==> src/rtl/alarm_pkg.sv <==
// Shared alarm-system definitions: keypad codes, keypad FSM state encoding,
// security FSM state constants and small helpers.
package alarm_pkg;

  localparam logic [3:0] KEY_ENTER = 4'hA;
  localparam logic [3:0] KEY_CLEAR = 4'hB;

  // Keypad front-end states (3-bit encoding, also exported on dbg_state).
  typedef enum logic [2:0] {
    KP_IDLE       = 3'd0,
    KP_ENTRY      = 3'd1,
    KP_CHECK      = 3'd2,
    KP_EXIT_DELAY = 3'd3,
    KP_LOCKOUT    = 3'd4
  } kp_state_e;

  // Security FSM states, consumed by the downstream arm/disarm target.
  localparam logic [2:0] SEC_DISARMED    = 3'd0;
  localparam logic [2:0] SEC_ARMED       = 3'd1;
  localparam logic [2:0] SEC_ENTRY_DELAY = 3'd2;
  localparam logic [2:0] SEC_ALARM       = 3'd3;

  function automatic logic is_digit(input logic [3:0] code);
    return (code <= 4'd9);
  endfunction

  function automatic int max3(input int a, input int b, input int c);
    int m;
    m = (a > b) ? a : b;
    return (m > c) ? m : c;
  endfunction

endpackage

==> src/rtl/alarm_cycle_timer.sv <==
// Saturating down-counter. Loads a cycle count, ticks down, never wraps.
// o_done is high in the cycle whose tick takes the count to zero (or when the
// count is already zero), so a load of N expires exactly N edges after the load.
module alarm_cycle_timer #(
  parameter int W = 8
)(
  input  logic         clk,
  input  logic         rst,
  input  logic         i_load,
  input  logic [W-1:0] i_load_val,
  input  logic         i_tick,
  output logic         o_done
);

  logic [W-1:0] r_count;

  // Count register: load has priority over tick; holds at zero.
  always_ff @(posedge clk or posedge rst) begin
    if (rst) begin
      r_count <= '0;
    end else if (i_load) begin
      r_count <= i_load_val;
    end else if (i_tick && (r_count != '0)) begin
      r_count <= r_count - 1'b1;
    end
  end

  assign o_done = (r_count == '0) | (i_tick & (r_count == W'(1)));

endmodule

==> src/rtl/alarm_keypad_ctrl.sv <==
// PIN-entry front end: collects keypad digits, checks them against PIN,
// arms after an exit delay or disarms at once, and locks out after repeated
// bad codes.
// Key handshake: a key transfers on a clock edge where key_valid & key_ready;
// key_valid/key_code must hold until then; key_ready depends only on state.
module alarm_keypad_ctrl
  import alarm_pkg::*;
#(
  parameter int                    PIN_DIGITS        = 4,
  parameter logic [4*PIN_DIGITS-1:0] PIN             = 16'h1234,
  parameter int                    TIMEOUT_CYCLES    = 1000,
  parameter int                    MAX_FAILS         = 3,
  parameter int                    LOCKOUT_CYCLES    = 5000,
  parameter int                    EXIT_DELAY_CYCLES = 100
)(
  input  logic       clk,
  input  logic       rst,
  input  logic       key_valid,
  input  logic [3:0] key_code,
  output logic       key_ready,
  output logic       arm,
  output logic       exit_pending,
  output logic       disarm_pulse,
  output logic       code_err,
  output logic       locked,
  output logic [2:0] dbg_state
);

  localparam int BW   = 4 * PIN_DIGITS;
  localparam int CW   = $clog2(PIN_DIGITS + 1);
  localparam int FW   = (MAX_FAILS > 1) ? $clog2(MAX_FAILS) : 1;
  localparam int TMAX = max3(TIMEOUT_CYCLES, LOCKOUT_CYCLES, EXIT_DELAY_CYCLES);
  localparam int TW   = $clog2(TMAX + 1);

  kp_state_e     r_state, w_state_nxt;
  logic [BW-1:0] r_buf, w_buf_nxt;
  logic [CW-1:0] r_cnt, w_cnt_nxt;
  logic          r_ovf, w_ovf_nxt;
  logic [FW-1:0] r_fails, w_fails_nxt;
  logic          r_arm, w_arm_nxt;
  logic          r_pend, w_pend_nxt;
  logic          r_disarm, w_disarm_nxt;
  logic          r_err, w_err_nxt;
  logic          r_locked, w_locked_nxt;

  logic          w_accept;
  logic          w_digit;
  logic          w_match;
  logic [BW-1:0] w_buf_shift;
  logic          w_tmr_load;
  logic [TW-1:0] w_tmr_val;
  logic          w_tmr_tick;
  logic          w_tmr_done;

  assign key_ready = ~rst & ((r_state == KP_IDLE) | (r_state == KP_ENTRY) |
                             (r_state == KP_EXIT_DELAY));
  assign w_accept    = key_valid & key_ready;
  assign w_digit     = is_digit(key_code);
  assign w_buf_shift = (r_buf << 4) | BW'(key_code);
  assign w_match     = (r_cnt == CW'(PIN_DIGITS)) & ~r_ovf & (r_buf == PIN);
  assign w_tmr_tick  = (r_state == KP_ENTRY) | (r_state == KP_EXIT_DELAY) |
                       (r_state == KP_LOCKOUT);

  alarm_cycle_timer #(.W(TW)) u_timer (
    .clk        (clk),
    .rst        (rst),
    .i_load     (w_tmr_load),
    .i_load_val (w_tmr_val),
    .i_tick     (w_tmr_tick),
    .o_done     (w_tmr_done)
  );

  // State and datapath registers; reset aborts everything, arm drops at once.
  always_ff @(posedge clk or posedge rst) begin
    if (rst) begin
      r_state  <= KP_IDLE;
      r_buf    <= '0;
      r_cnt    <= '0;
      r_ovf    <= 1'b0;
      r_fails  <= '0;
      r_arm    <= 1'b0;
      r_pend   <= 1'b0;
      r_disarm <= 1'b0;
      r_err    <= 1'b0;
      r_locked <= 1'b0;
    end else begin
      r_state  <= w_state_nxt;
      r_buf    <= w_buf_nxt;
      r_cnt    <= w_cnt_nxt;
      r_ovf    <= w_ovf_nxt;
      r_fails  <= w_fails_nxt;
      r_arm    <= w_arm_nxt;
      r_pend   <= w_pend_nxt;
      r_disarm <= w_disarm_nxt;
      r_err    <= w_err_nxt;
      r_locked <= w_locked_nxt;
    end
  end

  // Next-state and next-output decode; an accepted key beats timer expiry.
  always_comb begin
    w_state_nxt  = r_state;
    w_buf_nxt    = r_buf;
    w_cnt_nxt    = r_cnt;
    w_ovf_nxt    = r_ovf;
    w_fails_nxt  = r_fails;
    w_arm_nxt    = r_arm;
    w_pend_nxt   = r_pend;
    w_disarm_nxt = 1'b0;
    w_err_nxt    = 1'b0;
    w_locked_nxt = r_locked;
    w_tmr_load   = 1'b0;
    w_tmr_val    = '0;
    case (r_state)
      KP_IDLE: begin
        if (w_accept && w_digit) begin
          w_buf_nxt   = BW'(key_code);
          w_cnt_nxt   = CW'(1);
          w_ovf_nxt   = 1'b0;
          w_tmr_load  = 1'b1;
          w_tmr_val   = TW'(TIMEOUT_CYCLES);
          w_state_nxt = KP_ENTRY;
        end
      end
      KP_ENTRY: begin
        if (w_accept) begin
          w_tmr_load = 1'b1;
          w_tmr_val  = TW'(TIMEOUT_CYCLES);
          if (w_digit) begin
            w_buf_nxt = w_buf_shift;
            if (r_cnt == CW'(PIN_DIGITS)) w_ovf_nxt = 1'b1;
            else                          w_cnt_nxt = r_cnt + 1'b1;
          end else if (key_code == KEY_CLEAR) begin
            w_state_nxt = KP_IDLE;
          end else if (key_code == KEY_ENTER) begin
            w_state_nxt = KP_CHECK;
          end
        end else if (w_tmr_done) begin
          w_state_nxt = KP_IDLE;
        end
      end
      KP_CHECK: begin
        if (w_match && !r_arm) begin
          w_fails_nxt = '0;
          w_pend_nxt  = 1'b1;
          w_tmr_load  = 1'b1;
          w_tmr_val   = TW'(EXIT_DELAY_CYCLES);
          w_state_nxt = KP_EXIT_DELAY;
        end else if (w_match) begin
          w_fails_nxt  = '0;
          w_arm_nxt    = 1'b0;
          w_disarm_nxt = 1'b1;
          w_state_nxt  = KP_IDLE;
        end else begin
          w_err_nxt = 1'b1;
          if ((int'(r_fails) + 1) == MAX_FAILS) begin
            w_fails_nxt  = '0;
            w_locked_nxt = 1'b1;
            w_tmr_load   = 1'b1;
            w_tmr_val    = TW'(LOCKOUT_CYCLES);
            w_state_nxt  = KP_LOCKOUT;
          end else begin
            w_fails_nxt = r_fails + 1'b1;
            w_state_nxt = KP_IDLE;
          end
        end
      end
      KP_EXIT_DELAY: begin
        if (w_accept && (key_code == KEY_CLEAR)) begin
          w_pend_nxt  = 1'b0;
          w_state_nxt = KP_IDLE;
        end else if (w_tmr_done) begin
          w_arm_nxt   = 1'b1;
          w_pend_nxt  = 1'b0;
          w_state_nxt = KP_IDLE;
        end
      end
      KP_LOCKOUT: begin
        if (w_tmr_done) begin
          w_locked_nxt = 1'b0;
          w_buf_nxt    = '0;
          w_cnt_nxt    = '0;
          w_ovf_nxt    = 1'b0;
          w_state_nxt  = KP_IDLE;
        end
      end
      default: w_state_nxt = KP_IDLE;
    endcase
  end

  assign arm          = r_arm;
  assign exit_pending = r_pend;
  assign disarm_pulse = r_disarm;
  assign code_err     = r_err;
  assign locked       = r_locked;
  assign dbg_state    = r_state;

endmodule
==> config.mk <==
export PLATFORM = ihp-sg13g2
export DESIGN_NAME = alarm_keypad_ctrl
export DESIGN_NICKNAME = d
export VERILOG_FILES = /design/src/rtl/alarm_pkg.sv /design/src/rtl/alarm_cycle_timer.sv /design/src/rtl/alarm_keypad_ctrl.sv
export SDC_FILE = /design/constraint.sdc
export NUM_CORES = 1
export LEC_CHECK = 0
export BUFFER_PORTS_ARGS = -buffer_cell sg13g2_buf_2
export CAP_MARGIN = 10
export CORE_MARGIN = 30
export CORE_UTILIZATION = 41
export CTS_CLUSTER_DIAMETER = 150
export DETAILED_ROUTE_END_ITERATION = 8
export SETUP_SLACK_MARGIN = 0.3
export SLEW_MARGIN = 20
export SYNTH_ARGS = -nofsm -noshare
export SYNTH_HDL_FRONTEND = slang
export SYNTH_SLANG_ARGS = --single-unit
==> constraint.sdc <==
create_clock -name clk -period 1.2 [get_ports clk]
set_clock_uncertainty 0.1 [all_clocks]
set_input_delay 0.18 -clock clk [delete_from_list [all_inputs] [get_ports clk]]
set_output_delay 0.18 -clock clk [all_outputs]
set_load 0.005 [all_outputs]
==> key figures, run 1 <==
CTS
  • Clock-pin slew of the registers on the worst-case setup and hold paths: approximately 0.050 ns
  • CTS sink count: between 40 and 50
  • Cts bufs inserted: 9
  • Clock Tree Root: sg13g2_buf_4
  • TritonCTS clock tree: done
  • H-Tree Depth: 3
  • Insertion delay of the later-clocked pin in the worst-skew pair: ~0.23 ns
  • Longest Clk Path Bufs: 2

Finish
  • Final cell utilization of the core: 0.569
  • Filler cell count: ~550
  • Area Growth Syn to Fin: 33.9%
  • Final-stage net count: between 300 and 400
  • Number of diodes added for antenna fixing: 0
  • Fraction of layout cells with a size suffix above 1: 0.268
  • Post-Layout Cell Count: 380

Floorplanning
  • Tapcells inserted: 0
  • Top-level I/O count: 16
  • Die extent in x: between 150 and 200 µm
  • Die Footprint: roughly 26000 µm²
  • Total number of placement rows: 26
  • Die Y: roughly 160 µm
  • Starting density of the core: 0.425
  • Placeable core region: around 9900 µm²

Synthesis
  • Cell area after synthesis: about 4200 µm²
  • Yosys warns: 1
  • FF+latch count, synth: between 40 and 50
  • Gate Count Post-Synth: approximately 260
  • Syn Nets: 266
  • Synth unique cells: 32
  • Share of Yosys cell area claimed by the top area cell type: 0.500
  • Primary flip-flop cell chosen by synthesis mapping: sg13g2_dfrbpq_1
  • Most numerous cell in the Yosys netlist: sg13g2_dfrbpq_1
  • Seq/Total Area, Yosys: 0.500
  • Mapped Avg Cell Area: ~16 µm²
  • Leading post-synthesis cells by instance count: sg13g2_dfrbpq_1 (43), sg13g2_nand2_1 (32), sg13g2_o21ai_1 (28)
  • Main area contributors after synthesis: sg13g2_dfrbpq_1 (50%), sg13g2_o21ai_1 (6.0%), sg13g2_nand2_1 (5.5%)
  • Post-synthesis cell type with the largest combined area: sg13g2_dfrbpq_1

Hold path
  • Hold path start: key_code[1]
  • Worst hold path stage count: 3
  • Type of the tightest min-delay check: in -> reg
  • Hold Path End: r_buf[1]

Route
  • Avg Vias per Cell: between 6 and 7
  • Total via count in the routed design: around 2300
  • Detailed router's first-iteration violation count: roughly 120
  • Wl on Metal2: 4490 µm
  • Total Metal4 wirelength after detailed routing: 274 µm
  • Avg WL per Cell: around 23 µm
  • Metal3 wire length: around 4100 µm
  • Total Wirelength: 8910 µm
  • Number of nets with antenna violations after routing: 0
  • Post-route DRC violation count: 0
  • First-pass iteration count of the detailed router: 4

Pwr
  • Worst IR Drop VDD: approximately 6.2 mV
  • Sw frac: 0.274
  • P_leak: approximately 300 nW
  • Sw power: between 0.001 and 0.0015 W
  • Portion of total power attributed to combinational logic: 0.314
  • Sequential power share: 0.555
  • Fraction of power consumed by the clock network: 0.131
  • Int Pwr: about 0.0035 W
  • Pwr dens: 866 nW/µm²

Worst setup path
  • Capturing point of the worst reg2reg path: r_buf[10]
  • Worst Reg2Reg Path Length in Cells: 7
  • R2r startpoint: u_timer.r_count[4]
  • Critical path peak fanout: 7
  • Critical path endpoint category: register
  • Register-to-Register Setup Slack: -0.09 ns
  • Crit Path Category: reg -> reg
  • Data required, critical path: around 1.2 ns
  • WP data arrival: 1.29 ns
  • Worst setup path startpoint: u_timer.r_count[4]
  • Critical Path Start Type: register

Run status
  • Violations in the final reports: setup timing
  • Outcome: finished, violations left

Global routing
  • Overflow left after global routing: 0
  • Number of global-route vias before repair: 2305
  • Initial antenna violation count: 0
  • Wire length of the first global-routing pass: approximately 14000 µm
  • Pin count of the biggest net entering global routing: 9
  • All-layer global routing usage: 0.0466

STA
  • Final hold violation count: 0
  • Measured slew at the worst slew-check pin: 0.219 ns
  • Final setup violation count: 40
  • Min cycle time layout: around 1.3 ns
  • Fin worst setup slack: -0.0931 ns
  • Timing-limited maximum frequency: ~770 MHz
  • Final-layout setup total negative slack: -2.06 ns
  • Final slew viol count: 0
  • Pins over their fanout limit: 0
  • Worst relative slew slack: 0.913
  • Period utilization: 1.08
  • RSZ-0062 raised after global routing: true

Placement
  • Cell count after placement: 342
  • HPWL after detailed placement: about 6600 µm
  • Placer congestion estimate: 0.499
  • Number of port buffers: 15

Run
  • # Max-Cap Violations: 0
==> what timing repair did <==
| item | CTS | global route |
|---|---|---|
| hold buffers | 0 | 0 |
| resized for setup | 26 | 14 |
| setup buffers | 18 | 5 |
| endpoints found under the setup margin | 47 | 48 |
| endpoints found under the hold margin | 0 | 0 |
| pin swaps | 25 | 10 |
==> worst max-delay path: stages, from the launching register on <==
cell	delay (ns)
sg13g2_dfrbpq_1	0.19
sg13g2_or4_1	0.24
sg13g2_buf_4	0.10
sg13g2_nor4_2	0.13
sg13g2_a21oi_2	0.11
sg13g2_buf_4	0.11
sg13g2_buf_4	0.09
sg13g2_o21ai_1	0.10
==> cell type report <==
type,instances,area (µm²),share of cell area
inverter,16,88.9,0.0158
timing repair buffer,119,1210,0.215
clock buffer,10,138,0.0245
clock inverter,5,27.2,0.00483
multi-input combinational,187,2050,0.363
sequential,43,2120,0.376
==> power groups by stage <==
stage	Clock [W]	Sequential [W]	Combinational, W
after floorplan	0	0.00273	0.000838
after global placement	0	0.00272	0.00133
after detailed placement	0	0.00273	0.00135
after CTS	0.000649	0.00271	0.00147
after global routing	0.000703	0.00275	0.00168
final	0.000640	0.00271	0.00153
==> how the worst max path moves through the flow <==
| stage | end | slack, ns |
|---|---|---|
| after detailed placement | u_timer.r_count[12] | -0.09 |
| after global routing | r_buf[8] | -0.14 |
| after global placement | u_timer.r_count[12] | -0.05 |
| after floorplan | r_ovf | -0.02 |
| after CTS | r_buf[10] | -0.08 |
| final | r_buf[10] | -0.09 |
==> routing by layer <==
layer / global-route usage / up-vias / part of all wire
Metal1: - / 1197 / -
Metal2: 0.111 / 1066 / 0.50
Metal3: 0.0781 / 60 / 0.47
Metal4: 0.000519 / 0 / 0.031
Metal5: 0 / - / 0
==> cells in the final DEF (no fill, tap or decap), drive strengths merged <==
cell,netlist,final
buf,13,129
dfrbpq,43,43
nand2,32,32
o21ai,28,28
inv,16,21
nor2,13,13
nand3,12,12
nor4,11,11
nor3,10,10
a21oi,10,10
and2,8,8
a22oi,8,8
nand4,8,8
nand2b,8,8
or4,6,6
a221oi,6,6
xnor2,6,6
nor2b,6,6
a21o,5,5
and3,3,3
or3,2,2
or2,2,2
mux2,1,1
xor2,1,1
nand3b,1,1
==> registers in the layout (all words and copies together), names as in the netlist, 2 cells and up <==
register / cells
r_buf: 16
u_timer.r_count: 13
dbg_state: 3
r_cnt: 3
r_fails: 2
==> logic make-up (layout without fill, tap and decap cells) <==
kind of cell | count (synthesis) | count (layout) | synth area share
AOI/OAI and AO/OA | 57 | 57 | 0.140
xor gates and xnor gates | 7 | 7 | 0.0241
buffers and inverters | 29 | 150 | 0.0590
DFF | 43 | 43 | 0.500
muxes | 1 | 1 | 0.00431
and+or+nand+nor | 122 | 122 | 0.273
==> per-stage QoR <==
| step | setup slack, ns | hold WS (ns) | area [µm²] | power [W] |
|---|---|---|---|---|
| 5_1_grt | -0.139 | 0.0538 | 5640 | 0.00513 |
| 3_5_place_dp | -0.0880 | 0.189 | 5010 | 0.00407 |
| 3_3_place_gp | -0.0455 | 0.183 | 5010 | 0.00404 |
| 2_1_floorplan | -0.0190 | 0.160 | 4400 | 0.00356 |
| 4_1_cts | -0.0778 | 0.0499 | 5480 | 0.00483 |
| 6_report | -0.0931 | 0.0570 | 5640 | 0.00488 |
Power figures use the tool's default switching activity.
==> run 2, diff against run 1 <==
--- a/config.mk
+++ b/config.mk
@@ -11,7 +11,7 @@
 export CORE_UTILIZATION = 41
 export CTS_CLUSTER_DIAMETER = 150
 export DETAILED_ROUTE_END_ITERATION = 8
-export SETUP_SLACK_MARGIN = 0.3
+export SETUP_SLACK_MARGIN = 0.05
 export SLEW_MARGIN = 20
 export SYNTH_ARGS = -nofsm -noshare
 export SYNTH_HDL_FRONTEND = slang
==> constraint.sdc (replaced) <==
create_clock -name clk -period 1.6 [get_ports clk]
set_clock_uncertainty 0.1 [all_clocks]
set_input_delay 0.24 -clock clk [delete_from_list [all_inputs] [get_ports clk]]
set_output_delay 0.24 -clock clk [all_outputs]
set_load 0.005 [all_outputs]
==> key figures, run 2 (synthesis gave the netlist of run 1 again) <==
Pwr
  • Worst IR Drop VDD: 4.90 mV (-22%)
  • Pwr dens: 714 nW/µm² (-18%)
  • P_leak: 348 nW (+17%)

Worst setup path
  • Critical Path Start Type: register
  • Critical path endpoint category: register
  • Crit Path Category: reg -> reg
  • Data required, critical path: 1.62 ns (+0.42 ns)
  • WP data arrival: 1.47 ns (+0.18 ns)
  • Critical path peak fanout: 8 (+1)

STA
  • Min cycle time layout: 1.45 ns (+0.158 ns)
  • Worst relative slew slack: 0.876 (-0.0370)
  • Period utilization: 0.907 (-0.171)
  • Timing-limited maximum frequency: 689 MHz (-11%)
  • Final hold violation count: 0 (unchanged)
  • Measured slew at the worst slew-check pin: 0.312 ns (+0.0928 ns)
  • Pins over their fanout limit: 0 (unchanged)
  • Final slew viol count: 0 (unchanged)
  • RSZ-0062 raised after global routing: false
  • Final setup violation count: 0 (-100%)
  • Final-layout setup total negative slack: 0 ns (+2.06 ns)
  • Final-layout worst hold slack: 0.107 ns (+0.0503 ns)

Floorplanning
  • Die Y: 161 µm (unchanged)
  • Placeable core region: 9910 µm² (unchanged)
  • Die Footprint: 26000 µm² (unchanged)
  • Total number of placement rows: 26 (unchanged)
  • Tapcells inserted: 0 (unchanged)
  • Die extent in x: 161 µm (unchanged)
  • Starting density of the core: 0.425 (unchanged)
  • Top-level I/O count: 16 (unchanged)

Hold path
  • Type of the tightest min-delay check: in -> reg

Run status
  • Outcome: finished, final reports clean

Finish
  • Max FFs per register: 16 (unchanged)
  • Fraction of layout cells with a size suffix above 1: 0.113 (-0.155)
  • Registers with the most flip-flops: r_buf: 16 flops, u_timer.r_count: 13 flops
  • Final-stage net count: 305 (-20%)
  • Post-Layout Cell Count: 301 (-21%)
  • Largest register by flop count: r_buf
  • Number of diodes added for antenna fixing: 0 (unchanged)
  • Highest-count cells in the layout ignoring fill and taps: sg13g2_dfrbpq_1 (43), sg13g2_nand2_1 (32), sg13g2_o21ai_1 (28), sg13g2_inv_1 (21), sg13g2_buf_1 (21)
  • Area Growth Syn to Fin: 7.84%
  • Most common library cell in the layout ignoring fill and taps: sg13g2_dfrbpq_1

CTS
  • Clock Tree Root: sg13g2_buf_4
  • Insertion delay of the later-clocked pin in the worst-skew pair: 0.24 ns (about the same)
  • Clock-pin slew of the registers on the worst-case setup and hold paths: 0.05 ns (about the same)
  • CTS sink count: 43 (unchanged)
  • TritonCTS clock tree: done
  • H-Tree Depth: 3 (unchanged)
  • Cts bufs inserted: 9 (unchanged)
  • Longest Clk Path Bufs: 2 (unchanged)

Route
  • First-pass iteration count of the detailed router: 5 (+1)
  • Number of nets with antenna violations after routing: 0 (unchanged)
  • Post-route DRC violation count: 0 (unchanged)
  • Total via count in the routed design: 1976 (-15%)
  • Total Wirelength: 7430 µm (-17%)
  • Avg Vias per Cell: 6.56 (+7.4%)
  • Detailed router's first-iteration violation count: 152 (+31%)
  • Avg WL per Cell: 24.7 µm (+5.3%)

Placement
  • HPWL after detailed placement: 5790 µm (-12%)
  • Placer congestion estimate: 0.495 (-0.88%)
  • Number of port buffers: 15 (unchanged)
  • Cell count after placement: 287 (-16%)

Run
  • # Max-Cap Violations: 0 (unchanged)

Global routing
  • Initial antenna violation count: 0 (unchanged)
  • All-layer global routing usage: 0.0396 (-0.00701)
  • Wire length of the first global-routing pass: 11700 µm (-16%)
  • Pin count of the biggest net entering global routing: 9 (unchanged)
  • Overflow left after global routing: 0 (unchanged)
  • Number of global-route vias before repair: 1983 (-14%)
run 2: layer usage:
layer,wire (µm),GRT usage,share of wire,up-vias
Metal3,3840,0.0699,0.52,29
Metal2,3460,0.0900,0.47,913
Metal5,0,0,0,-
Metal1,-,-,-,1034
Metal4,131,0.000346,0.018,0
run 2: worst max-delay path: stages, from the launching register on:
cell	delay, ns
sg13g2_dfrbpq_1	0.22
sg13g2_or4_1	0.29
sg13g2_nor4_2	0.22
sg13g2_a21oi_2	0.17
sg13g2_buf_2	0.15
sg13g2_o21ai_1	0.12
sg13g2_o21ai_1	0.06
run 2: repair_timing:
| action | in CTS | in global routing |
|---|---|---|
| setup buffers | 0 | 0 |
| hold buffers | 0 | 0 |
| endpoints found under the setup margin | 0 | 2 |
| resized for setup | 0 | 1 |
run 2: cell type report:
cell class	instances	area, µm²
multi-input cells	187	1860
inverters	16	87.1
clock buffers	9	131
repair buffers	41	334
fillers	612	5370
flip-flops and latches	43	2110
clock inverters	5	27.2
run 2: stage by stage:
step                 util  total power [W]  cell area, µm²  setup WS (ns)
global route        0.458          0.00342            4540         0.0734
floorplan               -          0.00260            4210          0.302
finish              0.458          0.00324            4540          0.149
global placement    0.442          0.00278            4380          0.172
detailed placement  0.442          0.00280            4380          0.143
CTS                 0.458          0.00326            4540          0.126
run 2: worst paths after layout:
kind | from | end | slack (ns) | cells after the start
setup / recovery | u_timer.r_count[4] | r_cnt[1] | 0.15 | 6
hold / removal | key_code[1] | r_buf[1] | 0.11 | 3
setup reg to reg | u_timer.r_count[4] | r_cnt[1] | 0.15 | 6
hold reg to reg | r_buf[13] | r_buf[13] | 0.18 | 2
max in group asynchronous | rst | exit_pending | 0.80 | 4
min in group asynchronous | rst | r_buf[1] | 0.23 | 2
run 2: where the power goes:
group | internal (W) | switching, W
sequential | 0.00188 | 0.000182
clock | 0.000216 | 0.000249
combinational | 0.000302 | 0.000415
total | 0.00240 | 0.000846
==> run 3, diff against run 2 <==
--- a/config.mk
+++ b/config.mk
@@ -11,6 +11,7 @@
 export CORE_UTILIZATION = 41
 export CTS_CLUSTER_DIAMETER = 150
 export DETAILED_ROUTE_END_ITERATION = 8
+export REMOVE_ABC_BUFFERS = 1
 export SETUP_SLACK_MARGIN = 0.05
 export SLEW_MARGIN = 20
 export SYNTH_ARGS = -nofsm -noshare
==> key figures, run 3 (synthesis gave the netlist of run 1 again) <==
Run status
  • Outcome: finished, final reports clean

STA
  • Measured slew at the worst slew-check pin: 0.276 ns (-0.0363 ns)
  • Final-layout setup total negative slack: 0 ns (unchanged)
  • Timing-limited maximum frequency: 699 MHz (+1.4%)
  • Fin worst setup slack: 0.169 ns (+0.0201 ns)
  • Final slew viol count: 0 (unchanged)
  • Period utilization: 0.894 (-0.0125)
  • RSZ-0062 raised after global routing: false
  • Min cycle time layout: 1.43 ns (-0.0201 ns)
  • Pins over their fanout limit: 0 (unchanged)
  • Final hold violation count: 0 (unchanged)
  • Final setup violation count: 0 (unchanged)
  • Worst relative slew slack: 0.890 (+0.0145)

Floorplanning
  • Top-level I/O count: 16 (unchanged)
  • Placeable core region: 9910 µm² (unchanged)
  • Tapcells inserted: 0 (unchanged)
  • Starting density of the core: 0.425 (unchanged)
  • Total number of placement rows: 26 (unchanged)
  • Die Y: 161 µm (unchanged)
  • Die extent in x: 161 µm (unchanged)
  • Die Footprint: 26000 µm² (unchanged)

Finish
  • Registers with the most flip-flops: r_buf: 16 flops, u_timer.r_count: 13 flops
  • Max FFs per register: 16 (unchanged)
  • Final cell utilization of the core: 0.469 (+0.0108)
  • Final-stage net count: 312 (+2.3%)
  • Most common library cell in the layout ignoring fill and taps: sg13g2_dfrbpq_1
  • Area Growth Syn to Fin: 10.4%
  • Number of diodes added for antenna fixing: 0 (unchanged)
  • Post-Layout Cell Count: 308 (+2.3%)
  • Fraction of layout cells with a size suffix above 1: 0.123 (+0.0104)
  • Largest register by flop count: r_buf
  • Highest-count cells in the layout ignoring fill and taps: sg13g2_dfrbpq_1 (43), sg13g2_nand2_1 (32), sg13g2_o21ai_1 (28), sg13g2_buf_1 (25), sg13g2_inv_1 (21)

Placement
  • HPWL after detailed placement: 6010 µm (+3.7%)
  • Cell count after placement: 292 (+1.7%)
  • Worst setup timing slack at the placement stage: 0.135 ns (-0.00819 ns)
  • Number of port buffers: 15 (unchanged)
  • Placer congestion estimate: 0.504 (+1.8%)

Global routing
  • Number of global-route vias before repair: 2072 (+4.5%)
  • Initial antenna violation count: 0 (unchanged)
  • All-layer global routing usage: 0.0415 (+0.00197)
  • Wire length of the first global-routing pass: 12300 µm (+5.4%)
  • Pin count of the biggest net entering global routing: 9 (unchanged)
  • Overflow left after global routing: 0 (unchanged)

Route
  • Total Wirelength: 7700 µm (+3.7%)
  • Number of nets with antenna violations after routing: 0 (unchanged)
  • Detailed router's first-iteration violation count: 110 (-28%)
  • Total via count in the routed design: 2015 (+2.0%)
  • Avg Vias per Cell: 6.54 (-0.34%)
  • Wl on Metal2: 3590 µm (+3.8%)
  • DR top layer: Metal4
  • Total Metal4 wirelength after detailed routing: 269 µm (+110%)
  • First-pass iteration count of the detailed router: 4 (-1)
  • Post-route DRC violation count: 0 (unchanged)
  • Metal3 wire length: 3840 µm (about the same)
  • Avg WL per Cell: 25.0 µm (+1.3%)

CTS
  • Number of hold buffers added after cts: 0 (unchanged)
  • CTS sink count: 43 (unchanged)
  • Insertion delay of the later-clocked pin in the worst-skew pair: 0.23 ns (about the same)
  • Longest Clk Path Bufs: 2 (unchanged)
  • Clock Tree Root: sg13g2_buf_4
  • Cts bufs inserted: 9 (unchanged)
  • Clock-pin slew of the registers on the worst-case setup and hold paths: 0.04 ns (about the same)
  • H-Tree Depth: 3 (unchanged)
  • TritonCTS clock tree: done

Worst setup path
  • Critical path peak fanout: 8 (unchanged)
  • WP data arrival: 1.44 ns (-0.03 ns)
  • Critical Path Start Type: register
  • Critical path endpoint category: register
  • Most used cell, CP: sg13g2_buf_1
  • Largest stage delay, worst path: 0.26 ns (-0.03 ns)
  • Critical path, cell by cell: buf_1 -> nor2_1 -> and3_1 -> a21oi_2 -> buf_1 -> buf_2 -> o21ai_1
  • Cell at the slowest stage of the critical path: sg13g2_and3_1
  • Data required, critical path: 1.61 ns (about the same)
  • Crit Path Category: reg -> reg

Pwr
  • P_leak: 344 nW (-1.3%)
  • Pwr dens: 703 nW/µm² (-1.6%)
  • Worst IR Drop VDD: 6.09 mV (+24%)

Run
  • # Max-Cap Violations: 0 (unchanged)

Hold path
  • Type of the tightest min-delay check: in -> reg
## run 3: critical path: cells and delay by family (launching register included)
kind | cells | cell delay, ns
AND/OR/NAND/NOR | 2 | 0.39
buffers and inverters | 3 | 0.41
flip-flops | 1 | 0.24
AO/OA/AOI/OAI | 2 | 0.17
## run 3: final cells by class
cell class	instances	area [µm²]
Sequential cell	43	2110
Clock buffer	9	131
Timing Repair Buffer	48	430
Clock inverter	5	27.2
Fill cell	602	5260
Multi-Input combinational cell	187	1870
Inverter	16	87.1
## run 3: through the flow
stage	hold WS, ns	power, W	area [µm²]
floorplan	0.160	0.00255	4050
global placement	0.171	0.00281	4460
detailed placement	0.185	0.00282	4460
CTS	0.106	0.00328	4610
global route	0.100	0.00345	4650
finish	0.115	0.00327	4650
## run 3: per-layer routing
layer   GRT usage  up-vias
Metal3     0.0729       38
Metal4    0.00208        0
Metal2     0.0934      925
Metal5          0        -
Metal1          -     1052
## run 3: path summary, 6_finish.rpt
check	slack [ns]	startpoint	cells after the start	endpoint
worst min-delay path	0.12	key_code[1]	3	r_buf[1]
worst max register to register	0.17	dbg_state[2]	7	r_buf[12]
worst max-delay path	0.17	dbg_state[2]	7	r_buf[12]
min in group asynchronous	0.29	rst	2	u_timer.r_count[12]
worst min register to register	0.19	r_buf[14]	2	r_buf[14]
max in group asynchronous	0.82	rst	4	r_fails[1]
## run 3: what timing repair did
action	in CTS	in global routing
setup endpoints to repair	0	8
gates resized for setup	0	2
setup buffers	0	2
## run 3: report_power, final
group          switching [W]  total, W  internal, W
clock network       0.000242  0.000458     0.000216
logic               0.000433  0.000750     0.000317
registers           0.000179   0.00206      0.00188
